<file path="config.mk">
export PLATFORM = asap7
export DESIGN_NAME = sdram_frame_arbiter
export DESIGN_NICKNAME = d
export VERILOG_FILES = /design/src/rtl/sdram_frame_arbiter.sv
export SDC_FILE = /design/constraint.sdc
export NUM_CORES = 1
export LEC_CHECK = 0
export BUFFER_PORTS_ARGS = -buffer_cell BUFx3_ASAP7_75t_R
export CORE_MARGIN = 2
export CORE_UTILIZATION = 45
export CORNER = TC
export DETAILED_ROUTE_END_ITERATION = 10
export GPL_TIMING_DRIVEN = 0
export PLACE_DENSITY = 0.76
export SETUP_SLACK_MARGIN = 40.0
export SKIP_LAST_GASP = 1
export SLEW_MARGIN = 20
export SYNTH_ARGS = -nofsm -noshare
export SYNTH_HDL_FRONTEND = slang
export SYNTH_SLANG_ARGS = --single-unit
</file>
<file path="constraint.sdc">
# times in ps, capacitances in fF
create_clock -name sys_clk -period 1330 [get_ports sys_clk]
set_clock_uncertainty 15 [all_clocks]
set_input_delay 66.5 -clock sys_clk [delete_from_list [all_inputs] [get_ports sys_clk]]
set_output_delay 66.5 -clock sys_clk [all_outputs]
set_load 2 [all_outputs]
</file>
<file path="src/rtl/sdram_frame_arbiter.sv">
// Arbitrates SDRAM write/read bursts for a multi-buffer frame store and tracks which buffer each side owns.
// Latency: a request asserts two clocks after its grant condition; addresses and pulses are registered (1 clock).
// Backpressure: bursts are granted only when FIFO levels allow; a pending read wins after STARVE_MAX write grants.

module sdram_frame_arbiter #(
  parameter int            AW         = 21,
  parameter int            LW         = 10,
  parameter int            BUF_NUM    = 3,
  parameter logic [AW-1:0] BUF_SIZE   = 21'd307200,
  parameter logic [AW-1:0] BASE_ADDR  = '0,
  parameter int            STARVE_MAX = 4
) (
  input  logic          sys_clk,
  input  logic          sys_rst,
  input  logic          init_end,
  input  logic          read_valid,
  input  logic [LW-1:0] wr_fifo_num,
  input  logic [LW-1:0] rd_fifo_num,
  input  logic [LW-1:0] wr_burst_len,
  input  logic [LW-1:0] rd_burst_len,
  input  logic [AW-1:0] frame_words,
  input  logic          sdram_wr_ack,
  input  logic          sdram_rd_ack,
  output logic          sdram_wr_req,
  output logic          sdram_rd_req,
  output logic [AW-1:0] sdram_wr_addr,
  output logic [AW-1:0] sdram_rd_addr,
  output logic [1:0]    wr_buf_idx,
  output logic [1:0]    rd_buf_idx,
  output logic          frame_valid,
  output logic          wr_frame_end,
  output logic          rd_frame_end,
  output logic          wr_frame_drop
);

  localparam int SW = $clog2(STARVE_MAX + 2);

  typedef enum logic [1:0] {ST_IDLE, ST_WR, ST_RD} state_t;

  state_t        state_q, state_d;
  logic [SW-1:0] starve_q, starve_d;
  logic          wr_req_q, wr_req_d, rd_req_q, rd_req_d;
  logic          wr_ack_q, wr_ack_d, rd_ack_q, rd_ack_d;
  logic          wr_mask_q, wr_mask_d, rd_mask_q, rd_mask_d;
  logic [AW-1:0] wr_off_q, wr_off_d, rd_off_q, rd_off_d;
  logic [AW-1:0] wr_addr_q, wr_addr_d, rd_addr_q, rd_addr_d;
  logic [1:0]    wr_buf_idx_q, wr_buf_idx_d, rd_buf_idx_q, rd_buf_idx_d;
  logic [1:0]    last_done_q, last_done_d, wr_nxt;
  logic          new_frame_q, new_frame_d, frame_valid_q, frame_valid_d;
  logic          wr_frame_end_q, wr_frame_end_d, rd_frame_end_q, rd_frame_end_d;
  logic          wr_frame_drop_q, wr_frame_drop_d;
  logic          wr_fall, rd_fall, wr_last, rd_last, wr_end_ev, rd_end_ev;
  logic          wr_cond, rd_cond;
  logic [AW-1:0] wr_len_ext, rd_len_ext;

  assign wr_len_ext = AW'(wr_burst_len);
  assign rd_len_ext = AW'(rd_burst_len);
  assign wr_fall    = wr_ack_q & ~sdram_wr_ack;
  assign rd_fall    = rd_ack_q & ~sdram_rd_ack;
  assign wr_last    = !(wr_off_q < (frame_words - wr_len_ext));
  assign rd_last    = !(rd_off_q < (frame_words - rd_len_ext));
  assign wr_end_ev  = wr_fall & wr_last;
  assign rd_end_ev  = rd_fall & rd_last;
  assign wr_cond    = (wr_fifo_num >= wr_burst_len);
  assign rd_cond    = read_valid & frame_valid_q & (rd_fifo_num < rd_burst_len);

  // Ack delay line; the mask hides the tail of a burst that was aborted by reset until its ack goes low.
  always_comb begin
    wr_ack_d  = sdram_wr_ack & ~wr_mask_q;
    rd_ack_d  = sdram_rd_ack & ~rd_mask_q;
    wr_mask_d = wr_mask_q & sdram_wr_ack;
    rd_mask_d = rd_mask_q & sdram_rd_ack;
  end

  // Arbiter next state, starvation counter and registered request levels.
  always_comb begin
    state_d  = state_q;
    starve_d = starve_q;
    wr_req_d = 1'b0;
    rd_req_d = 1'b0;
    case (state_q)
      ST_IDLE: begin
        if (init_end) begin
          if (rd_cond && (starve_q == SW'(STARVE_MAX))) begin
            state_d  = ST_RD;
            starve_d = '0;
          end else if (wr_cond) begin
            state_d = ST_WR;
            if (rd_cond) starve_d = starve_q + SW'(1);
          end else if (rd_cond) begin
            state_d  = ST_RD;
            starve_d = '0;
          end
        end
      end
      ST_WR: begin
        wr_req_d = ~sdram_wr_ack & ~wr_ack_q;
        if (wr_fall) state_d = ST_IDLE;
      end
      ST_RD: begin
        rd_req_d = ~sdram_rd_ack & ~rd_ack_q;
        if (rd_fall) state_d = ST_IDLE;
      end
      default: state_d = ST_IDLE;
    endcase
  end

  // Burst offsets and buffer ownership; the reader is resolved first so the writer checks the new reader index.
  always_comb begin
    wr_off_d        = wr_off_q;
    rd_off_d        = rd_off_q;
    wr_buf_idx_d    = wr_buf_idx_q;
    rd_buf_idx_d    = rd_buf_idx_q;
    last_done_d     = last_done_q;
    new_frame_d     = new_frame_q;
    frame_valid_d   = frame_valid_q;
    wr_frame_end_d  = wr_end_ev;
    rd_frame_end_d  = rd_end_ev;
    wr_frame_drop_d = 1'b0;
    wr_nxt          = (wr_buf_idx_q == 2'(BUF_NUM - 1)) ? 2'd0 : wr_buf_idx_q + 2'd1;
    if (wr_fall) wr_off_d = wr_last ? '0 : wr_off_q + wr_len_ext;
    if (rd_fall) rd_off_d = rd_last ? '0 : rd_off_q + rd_len_ext;
    if (wr_end_ev) last_done_d = wr_buf_idx_q;
    if (wr_end_ev && !frame_valid_q) begin
      rd_buf_idx_d  = wr_buf_idx_q;
      frame_valid_d = 1'b1;
    end else if (wr_end_ev && rd_end_ev) begin
      rd_buf_idx_d = wr_buf_idx_q;
      new_frame_d  = 1'b0;
    end else if (wr_end_ev) begin
      new_frame_d = 1'b1;
    end else if (rd_end_ev && new_frame_q) begin
      rd_buf_idx_d = last_done_q;
      new_frame_d  = 1'b0;
    end
    if (wr_end_ev) begin
      if (wr_nxt == rd_buf_idx_d) wr_frame_drop_d = 1'b1;
      else                        wr_buf_idx_d    = wr_nxt;
    end
  end

  // Burst start addresses follow the updated buffer index and offset.
  always_comb begin
    wr_addr_d = BASE_ADDR + (AW'(wr_buf_idx_d) * BUF_SIZE) + wr_off_d;
    rd_addr_d = BASE_ADDR + (AW'(rd_buf_idx_d) * BUF_SIZE) + rd_off_d;
  end

  // State register with synchronous reset.
  always_ff @(posedge sys_clk) begin
    if (sys_rst) begin
      state_q         <= ST_IDLE;
      starve_q        <= '0;
      wr_req_q        <= 1'b0;
      rd_req_q        <= 1'b0;
      wr_ack_q        <= 1'b0;
      rd_ack_q        <= 1'b0;
      wr_mask_q       <= 1'b1;
      rd_mask_q       <= 1'b1;
      wr_off_q        <= '0;
      rd_off_q        <= '0;
      wr_addr_q       <= BASE_ADDR;
      rd_addr_q       <= BASE_ADDR + (AW'(BUF_NUM - 1) * BUF_SIZE);
      wr_buf_idx_q    <= 2'd0;
      rd_buf_idx_q    <= 2'(BUF_NUM - 1);
      last_done_q     <= 2'd0;
      new_frame_q     <= 1'b0;
      frame_valid_q   <= 1'b0;
      wr_frame_end_q  <= 1'b0;
      rd_frame_end_q  <= 1'b0;
      wr_frame_drop_q <= 1'b0;
    end else begin
      state_q         <= state_d;
      starve_q        <= starve_d;
      wr_req_q        <= wr_req_d;
      rd_req_q        <= rd_req_d;
      wr_ack_q        <= wr_ack_d;
      rd_ack_q        <= rd_ack_d;
      wr_mask_q       <= wr_mask_d;
      rd_mask_q       <= rd_mask_d;
      wr_off_q        <= wr_off_d;
      rd_off_q        <= rd_off_d;
      wr_addr_q       <= wr_addr_d;
      rd_addr_q       <= rd_addr_d;
      wr_buf_idx_q    <= wr_buf_idx_d;
      rd_buf_idx_q    <= rd_buf_idx_d;
      last_done_q     <= last_done_d;
      new_frame_q     <= new_frame_d;
      frame_valid_q   <= frame_valid_d;
      wr_frame_end_q  <= wr_frame_end_d;
      rd_frame_end_q  <= rd_frame_end_d;
      wr_frame_drop_q <= wr_frame_drop_d;
    end
  end

  // Requests are held off combinationally while the SDRAM is still initialising.
  assign sdram_wr_req  = wr_req_q & init_end;
  assign sdram_rd_req  = rd_req_q & init_end;
  assign sdram_wr_addr = wr_addr_q;
  assign sdram_rd_addr = rd_addr_q;
  assign wr_buf_idx    = wr_buf_idx_q;
  assign rd_buf_idx    = rd_buf_idx_q;
  assign frame_valid   = frame_valid_q;
  assign wr_frame_end  = wr_frame_end_q;
  assign rd_frame_end  = rd_frame_end_q;
  assign wr_frame_drop = wr_frame_drop_q;

endmodule

</file>
==> reports/metrics.yaml, run 1 <==
layout:
  layout-drive-gt1-share: 0.485
  final_nets: 1254
  fillers: 1405
  layout_common_cells: "INVx1 (135), BUFx3 (105), DFFHQNx1 (82)"
  synthToLayoutAreaGrowth_pct: 11.3
  final_core_util: 0.515
  design_area_um2: 142
  num_antenna_cells: 0
  final_common_cell: "INVx1"
sta:
  final-max-slew-violation-count: 0
  setup_viol: 0
  worst_pin_slew_ps: 127
  hold_viol: 0
  fin_crit_ps: 980
  rsz0062_at_grt: "false"
  max_freq_mhz: 1020
  relSlewSlack: 0.602
  worst_slack_ps: 350
  period_share: 0.737
  setup_tns_ps: 0
placement:
  place_hpwl_mm: 2.32
  portBuffers: 96
  dpl_cell_area_um2: 139
  place_congestion: 0.584
  dp_slack_ps: 282
die:
  die-area_um2: 434
  num_rows: 61
  core_area_um2: 276
  die_y_um: 20.8
  die_w_um: 20.8
  initial_core_util: 0.462
  ios: 119
clocking:
  postCtsSetupBuffers: 0
  numCtsBuffers: 9
  cts_tree: "built"
  clk_latency_ps: 69
  htree_levels: 3
  clockRootBuffer: "BUFx4"
  clk_path_buf_depth: 2
  clkSinkCount: 82
  clk_pin_slew_worst_paths_ps: 28
critical_path:
  r2r-start: "rd_off_q[0]$_SDFFE_PP0P_"
  cp.arrival_ps: 1019
  cp_common_cell: "INVx1"
  worstSetupStartpointType: "input port"
  worstPathRequired_ps: 1369
  worstPathMaxFanout: 10
  crit_path_end_kind: "flop"
  path_class: "input port to flop"
  slowest_stage: "BUFx2"
  max_stage_delay_ps: 51
  crit_start: "frame_words[0]"
power:
  pwr_density_cell_nw_per_um2: 1330
  leakage_uw: 0.138
  peakVddDrop_v: 0.000449
  p_total_uw: 189
global_route:
  grt_pass1_wl_mm: 4.35
  track_usage: 0.0767
  gr-total-overflow: 0
  grt_max_degree: 15
  grt_pass1_vias: 8703
drt:
  drt-m2-wl_mm: 1.06
  wl_per_cell_um: 2.14
  antenna_left: 0
  drt-vias-per-instance: 7.33
  wl_m3_mm: 1.31
  drt_pass1_iterations: 4
  via_count: 9508
  drtIter0Drc: 218
  dr_wl_m4_um: 352
  wl_mm: 2.78
  drcViolationCount: 0
synthesis:
  synth-seq-area-share: 0.188
  syn_area_per_cell_um2: 0.120
  synthArstFlopShare: 0
  synthFlopType: "DFFHQNx1"
  synth_fp_nets: 1145
  ys_types: 49
  ys_seq_elements: 82
  yosysWarnings: 1
  syn_inst: 1062
  syn_area_um2: 127
run:
  maxCapViolations: 0
hold_path:
  hp-start: "sys_rst"
  hold_class: "input port to flop"
status:
  outcome: "complete, no violations"
## routing by layer
layer  global-route usage  part of all wire
M7                      0                 0
M6                      0                 0
M5                 0.0153             0.023
M4                 0.0373              0.13
M3                  0.154              0.47
M2                  0.166              0.38
## cell type report
| type | instances | area [µm²] | share of cell area |
|---|---|---|---|
| Clock buffer | 13 | 1.79 | 0.0126 |
| Multi-Input combinational cell | 763 | 91.1 | 0.642 |
| Sequential cell | 82 | 23.9 | 0.169 |
| Buffer | 80 | 6.43 | 0.0453 |
| Timing Repair Buffer | 98 | 8.54 | 0.0602 |
| Clock inverter | 3 | 0.496 | 0.00349 |
| Inverter | 137 | 6.02 | 0.0424 |
| Tap cell | 122 | 3.56 | 0.0251 |
## logic make-up after synthesis
family | after synthesis | synth area share
AOI/OAI and AO/OA | 250 | 0.256
xor gates and xnor gates | 109 | 0.137
adders and majority gates | 70 | 0.0812
buffers and inverters | 217 | 0.0977
DFF | 82 | 0.188
and+or+nand+nor | 334 | 0.240
## metrics by stage
stage	cells	hold WS, ps
after floorplan	1062	34.9
after global placement	1280	36.0
after detailed placement	1280	36.6
after CTS	1298	14.0
after global routing	1298	11.2
final	1298	15.7
## flip-flops by register name (all words and copies together), names as in the netlist
name and cells:
state_q 2, rd_buf_idx 2, wr_buf_idx 2, wr_ack_q 1
sdram_wr_addr 9, new_frame_q 1, wr_frame_end 1, starve_q 3
last_done_q 2, frame_valid 1, wr_req_q 1, rd_frame_end 1
rd_off_q 21, wr_off_q 21, sdram_rd_addr 9, wr_mask_q 1
wr_frame_drop 1, rd_mask_q 1, rd_req_q 1, rd_ack_q 1
## cell usage after synthesis, types with 12 or more instances
| library cell | count | share of area |
|---|---|---|
| XOR2x2 | 31 | 0.039 |
| AND2x2 | 70 | 0.048 |
| OA21x2 | 36 | 0.029 |
| OA211x2 | 20 | 0.018 |
| NAND2x1 | 56 | 0.038 |
| AO221x1 | 13 | 0.015 |
| AO211x2 | 12 | 0.022 |
| DFFHQNx1 | 82 | 0.19 |
| XNOR2x2 | 78 | 0.098 |
| AOI21x1 | 16 | 0.015 |
| AND3x1 | 67 | 0.046 |
| OR3x1 | 37 | 0.025 |
| MAJx2 | 54 | 0.056 |
| INVx1 | 135 | 0.046 |
| AO21x1 | 57 | 0.039 |
| OR4x1 | 12 | 0.0096 |
| BUFx2 | 63 | 0.036 |
| OAI21x1 | 19 | 0.017 |
| FAx1 | 16 | 0.026 |
| OR2x2 | 36 | 0.025 |
| NOR2x1 | 26 | 0.018 |
## worst paths after layout
path,to,slack (ps),cells after the start
max reg2reg,sdram_rd_addr[20]$_SDFF_PP0_,462,29
min reg2reg,rd_mask_q$_SDFF_PP1_,36,1
max,sdram_wr_addr[18]$_SDFF_PP0_,350,31
min,wr_mask_q$_SDFF_PP1_,16,2
## critical path: cells and delay by family
kind	cells	cell delay, ps
adder cells (fa/ha/maj)	3	105
XOR/XNOR	2	62
buffers and inverters	6	143
AND/OR/NAND/NOR	10	297
AO/OA/AOI/OAI	10	338
## report_power, final
part | internal, µW | switching [µW] | leakage [µW] | total (µW)
logic | 30.1 | 28.2 | 0.117 | 58.5
clock network | 26.9 | 29.2 | 0.00272 | 56.1
registers | 73.6 | 0.832 | 0.0179 | 74.4
## timing repair
action,in CTS,in global routing
hold buffers,2,0
endpoints found under the hold margin,2,0
gates resized for setup,0,0
No activity file was read; power rests on OpenSTA's default activity.
==> run 2: changes to the inputs <==
==> constraint.sdc (replaced) <==
# times in ps, capacitances in fF
create_clock -name sys_clk -period 1010 [get_ports sys_clk]
set_clock_uncertainty 15 [all_clocks]
set_input_delay 50.5 -clock sys_clk [delete_from_list [all_inputs] [get_ports sys_clk]]
set_output_delay 50.5 -clock sys_clk [all_outputs]
set_load 2 [all_outputs]
==> run 2 against run 1 <==
  * Critical path depth fell by 1
  * Largest power group unchanged
  * Sequential power is 32% higher
  * Setup slack got worse by 270 ps
  * Critical endpoint unchanged
==> reports/metrics.yaml, run 2 (synthesized netlist as in run 1, its figures left out) <==
die:
  core_area_um2: 276  # unchanged
  die-area_um2: 434  # unchanged
  initial_core_util: 0.462  # unchanged
  num_rows: 61  # unchanged
  die_y_um: 20.8  # unchanged
  die_w_um: 20.8  # unchanged
  ios: 119  # unchanged
placement:
  portBuffers: 96  # unchanged
  place_hpwl_mm: 2.32  # unchanged
  place_congestion: 0.584  # unchanged
  dp_cells: 1280  # unchanged
drt:
  wl_m3_mm: 1.32  # +0.77%
  drt-m2-wl_mm: 1.06  # -0.19%
  antenna_left: 0  # unchanged
  drt-vias-per-instance: 7.24  # -1.1%
  drt_pass1_iterations: 4  # unchanged
  via_count: 9458  # -0.53%
  drcViolationCount: 0  # unchanged
  dr_wl_m4_um: 358  # +1.7%
  wl_mm: 2.79  # +0.43%
  drtIter0Drc: 219  # +0.46%
  wl_per_cell_um: 2.14  # -0.18%
sta:
  fin_crit_ps: 933
  holdWs_ps: 3.87  # -11.9 ps
  relSlewSlack: 0.743  # +0.141
  max_freq_mhz: 1070
  rsz0062_at_grt: "false"
  hold_viol: 0  # unchanged
  setup_viol: 0  # unchanged
  period_share: 0.924
  final-max-slew-violation-count: 0  # unchanged
  worst_pin_slew_ps: 82.4  # -45.1 ps
layout:
  layout_common_cells: "INVx1 (135), BUFx3 (111), DFFHQNx1 (82)"
  final_cells: 1306  # +0.62%
  layout-drive-gt1-share: 0.488  # +0.00348
  regArea_um2: 23.9  # unchanged
  final_common_cell: "INVx1"
  synthToLayoutAreaGrowth_pct: 11.8
  largestRegisters: "rd_off_q (21), wr_off_q (21)"
  num_antenna_cells: 0  # unchanged
  multi_input_area_um2: 91.1  # unchanged
  fillers: 1409  # +0.28%
  final_nets: 1262  # +0.64%
power:
  pwr_density_cell_nw_per_um2: 1750  # +31%
  p_total_uw: 249  # +32%
  peakVddDrop_v: 0.000589  # +31%
  leakage_uw: 0.139  # +0.72%
critical_path:
  crit_start: "frame_words[0]"
  r2r-start: "rd_off_q[0]$_SDFFE_PP0P_"
  slowest_stage: "OR4x1"
  worstPathRequired_ps: 1049  # -320 ps
  worstSetupStartpointType: "input port"
  cp.arrival_ps: 973  # -47 ps
  crit_path_end_kind: "flop"
  max_stage_delay_ps: 46  # -4 ps
  worstPathMaxFanout: 10  # unchanged
  path_class: "input port to flop"
clocking:
  clk_path_buf_depth: 2  # unchanged
  numCtsBuffers: 9  # unchanged
  clkSinkCount: 82  # unchanged
  clk_pin_slew_worst_paths_ps: 31  # +4 ps
  cts_tree: "built"
  htree_levels: 3  # unchanged
  clockRootBuffer: "BUFx4"
  clk_latency_ps: 69  # about the same
hold_path:
  hp-start: "rd_burst_len[0]"
  hold_class: "input port to flop"
global_route:
  gr-total-overflow: 0  # unchanged
  track_usage: 0.0767  # +0.0000783
  grt_max_degree: 15  # unchanged
  grt_pass1_vias: 8720  # +0.20%
  grt_pass1_wl_mm: 4.36  # +0.16%
status:
  outcome: "complete, no violations"
run:
  maxCapViolations: 0  # unchanged
-- run 2: changes by cell type in the layout (fill, tap and decap cells not counted), sizes merged --
cell  change
BUF       +8
-- run 2: final timing paths --
path / endpoint / slack [ps] / depth (start not counted)
worst max-delay path: sdram_wr_addr[18]$_SDFF_PP0_ / 77 / 30
worst min-delay path: rd_off_q[0]$_SDFFE_PP0P_ / 4 / 3
worst max register to register: sdram_rd_addr[20]$_SDFF_PP0_ / 144 / 29
worst min register to register: rd_mask_q$_SDFF_PP1_ / 36 / 1
-- run 2: repair_timing --
action / in CTS / in global routing
endpoints found under the setup margin: 0 / 3
endpoints found under the hold margin: 6 / 0
hold buffers: 5 / 0
resized for setup: 0 / 1
setup buffers: 0 / 5
-- run 2: final cells by class --
cell class / count / area share
Buffer: 80 / 0.0452
Clock buffer: 13 / 0.0126
Multi-Input combinational cell: 763 / 0.639
Tap cell: 122 / 0.0250
Sequential cell: 82 / 0.168
Clock inverter: 3 / 0.00348
Inverter: 137 / 0.0422
Timing Repair Buffer: 106 / 0.0645
-- run 2: metrics by stage --
stage               worst slack (ps)  setup TNS [ps]  area [µm²]   util
floorplan                       63.4               0         127      -
global placement               -21.5           -46.9         139  0.506
detailed placement             -22.3           -52.8         139  0.506
CTS                             48.5               0         142  0.515
global route                    48.3               0         143  0.517
finish                          76.6               0         143  0.517
-- run 2: critical path, delay by kind of cell --
kind                     cells  cell delay, ps
AND/OR/NAND/NOR              8             238
AO/OA/AOI/OAI               11             368
XOR/XNOR                     2              61
buffers and inverters        6             151
adder cells (fa/ha/maj)      3              97
-- run 2: where the power goes --
part	internal, µW	total (µW)	leakage, µW	switching, µW
clock network	35.4	73.8	0.00272	38.4
logic	40.2	77.7	0.118	37.4
registers	96.9	98.0	0.0179	1.10
total	172	249	0.139	76.9
-- run 2: layer usage --
| metal | share of wire | vias to the layer above | GRT usage |
|---|---|---|---|
| M2 | 0.38 | 5120 | 0.166 |
| M7 | 0 | - | 0 |
| M1 | - | 3812 | - |
| M5 | 0.023 | 0 | 0.0148 |
| M4 | 0.13 | 55 | 0.0373 |
| M6 | 0 | 0 | 0 |
| M3 | 0.47 | 471 | 0.154 |
==> run 3: changes to the inputs <==
--- a/config.mk
+++ b/config.mk
@@ -11,7 +11,7 @@
 export CORNER = TC
 export DETAILED_ROUTE_END_ITERATION = 10
 export GPL_TIMING_DRIVEN = 0
-export PLACE_DENSITY = 0.76
+export PLACE_DENSITY = 0.78
 export SETUP_SLACK_MARGIN = 40.0
 export SKIP_LAST_GASP = 1
 export SLEW_MARGIN = 20
==> constraint.sdc (replaced) <==
# times in ps, capacitances in fF
create_clock -name sys_clk -period 753 [get_ports sys_clk]
set_clock_uncertainty 15 [all_clocks]
set_input_delay 37.65 -clock sys_clk [delete_from_list [all_inputs] [get_ports sys_clk]]
set_output_delay 37.65 -clock sys_clk [all_outputs]
set_load 2 [all_outputs]
==> run 3 against run 2 <==
  * The run now ends with setup timing unresolved
  * First-iteration DRC count is 10% lower
  * Flip-flop and latch count stayed put
  * Clock-buffer cell count is 1 lower
  * Combinational power is 38% higher
  * Critical path depth stayed put
  * Critical endpoint unchanged
  * Largest cell class unchanged
  * Largest power group unchanged
==> reports/metrics.yaml, run 3 (synthesized netlist as in run 1, its figures left out) <==
hold_path:
  hp-start: "wr_burst_len[8]"
  whs_path_depth: 4  # +1
  hold_class: "input port to flop"
  holdPathEnd: "wr_off_q[8]$_SDFFE_PP0P_"
die:
  num_rows: 61  # unchanged
  die_w_um: 20.8  # unchanged
  initial_core_util: 0.462  # unchanged
  die-area_um2: 434  # unchanged
  die_y_um: 20.8  # unchanged
  core_area_um2: 276  # unchanged
  ios: 119  # unchanged
critical_path:
  crit_path_end_kind: "flop"
  r2r_cells: 27  # -6.9%
  cp.arrival_ps: 895  # -78 ps
  worstSetupStartpointType: "input port"
  worstPathRequired_ps: 793  # -256 ps
  slowest_stage: "AO33x2"
  path_class: "input port to flop"
  reg2reg_to: "sdram_rd_addr[20]$_SDFF_PP0_"
  r2r-start: "rd_off_q[1]$_SDFFE_PP0P_"
  r2r_setup_slack_ps: -64  # -209 ps
  max_stage_delay_ps: 49  # +2 ps
  worstPathMaxFanout: 7  # -3
placement:
  place_hpwl_mm: 2.37  # +1.9%
  dpl_cell_area_um2: 140  # +0.19%
  dp_slack_ps: -267  # -245 ps
  place_congestion: 0.577  # -1.1%
  portBuffers: 96  # unchanged
clocking:
  clkSinkCount: 82  # unchanged
  clk_path_buf_depth: 2  # unchanged
  cts_tree: "built"
  clk_latency_ps: 68  # about the same
  htree_levels: 3  # unchanged
  clockRootBuffer: "BUFx4"
  clk_pin_slew_worst_paths_ps: 27  # -4 ps
  numCtsBuffers: 9  # unchanged
sta:
  rsz0062_at_grt: "true"
  setup_viol: 12  # +12
  relSlewSlack: 0.752  # +0.00947
  worst_slack_ps: -102  # -178 ps
  final-max-slew-violation-count: 0  # unchanged
  max_freq_mhz: 1170
  hold_viol: 0  # unchanged
  period_share: 1.13
  setup_tns_ps: -742  # -742 ps
  worst_pin_slew_ps: 79.3  # -3.03 ps
  fin_crit_ps: 855
drt:
  drt-m2-wl_mm: 1.07  # +1.0%
  drcViolationCount: 0  # unchanged
  drt_pass1_iterations: 4  # unchanged
  wl_mm: 2.95  # +5.4%
  drt-vias-per-instance: 7.21  # -0.50%
  antenna_left: 0  # unchanged
  dr_wl_m4_um: 387  # +8.1%
  wl_per_cell_um: 2.16  # +1.0%
  drtIter0Drc: 197  # -10%
  via_count: 9821  # +3.8%
  wl_m3_mm: 1.43  # +8.6%
status:
  failed_checks: "setup timing"
  outcome: "complete, but fails checks"
global_route:
  grt_pass1_vias: 9088  # +4.2%
  grt_pass1_wl_mm: 4.53  # +4.0%
  grt_max_degree: 14  # -1
  track_usage: 0.0798  # +0.00310
  gr-total-overflow: 0  # unchanged
layout:
  layout_common_cells: "BUFx3 (163), INVx1 (129), DFFHQNx1 (82)"
  num_antenna_cells: 0  # unchanged
  final_nets: 1321  # +4.7%
  layout-drive-gt1-share: 0.525  # +0.0372
  final_common_cell: "BUFx3"
  final_core_util: 0.540  # +0.0232
  synthToLayoutAreaGrowth_pct: 16.8
  design_area_um2: 149  # +4.5%
  largestRegisters: "rd_off_q (21), wr_off_q (21)"
run:
  maxCapViolations: 0  # unchanged
power:
  peakVddDrop_v: 0.000849  # +44%
  p_total_uw: 334  # +34%
  leakage_uw: 0.153  # +10%
  pwr_density_cell_nw_per_um2: 2240  # +28%
-- run 3: cell types whose count changed in the layout (fill, tap and decap cells not counted), moves of 3 or more --
cell	previous run	this run
AND3x4	0	3
BUFx3	111	163
BUFx6f	4	8
INVx1	135	129
INVx2	2	6
NAND2x1	56	51
NAND2x2	0	5
-- run 3: how the worst max path moves through the flow --
stage	from	to	slack (ps)
floorplan	frame_words[0]	sdram_wr_addr[18]$_SDFF_PP0_	-165
global placement	frame_words[0]	sdram_wr_addr[18]$_SDFF_PP0_	-258
detailed placement	frame_words[0]	sdram_wr_addr[18]$_SDFF_PP0_	-267
CTS	frame_words[0]	sdram_wr_addr[18]$_SDFF_PP0_	-89
global route	frame_words[0]	sdram_wr_addr[18]$_SDFF_PP0_	-127
finish	frame_words[0]	sdram_wr_addr[18]$_SDFF_PP0_	-102
-- run 3: worst max-delay path, delay by kind of cell --
family          cells  cell delay, ps
simple gates        9             259
xor+xnor            1              36
fa+ha+maj           4             125
compound gates     11             356
buf+inv             5              74
-- run 3: area by class of cell --
cell class,count,area [µm²]
buffer,80,6.55
tap,122,3.56
multi-input combinational,763,92.0
fill,1370,127
timing repair buffer,165,14.7
clock inverter,2,0.190
sequential,82,23.9
clock buffer,12,1.76
inverter,137,6.25
-- run 3: power by group --
group | total [µW] | switching (µW) | internal, µW
Clock | 95.0 | 47.7 | 47.3
Sequential | 131 | 1.48 | 130
Combinational | 107 | 51.3 | 55.7
Total | 334 | 100 | 233
-- run 3: timing repair --
| action | 4_1_cts | 5_1_grt |
|---|---|---|
| hold buffers | 9 | 0 |
| setup endpoints to repair | 18 | 16 |
| hold endpoints to repair | 9 | 0 |
| pin swaps | 48 | 45 |
| resized for setup | 17 | 13 |
| setup buffers | 41 | 19 |
-- run 3: per-layer routing --
metal,vias to the layer above,track usage
M6,0,0
M2,5298,0.170
M1,3929,-
M5,2,0.0137
M4,68,0.0413
M7,-,0
M3,524,0.163
-- run 3: metrics by stage --
stage | instances | hold WS (ps)
after floorplan | 1062 | 25.2
after global placement | 1280 | 35.8
after detailed placement | 1280 | 36.7
after CTS | 1344 | 5.17
after global routing | 1363 | 3.90
final | 1363 | 7.13
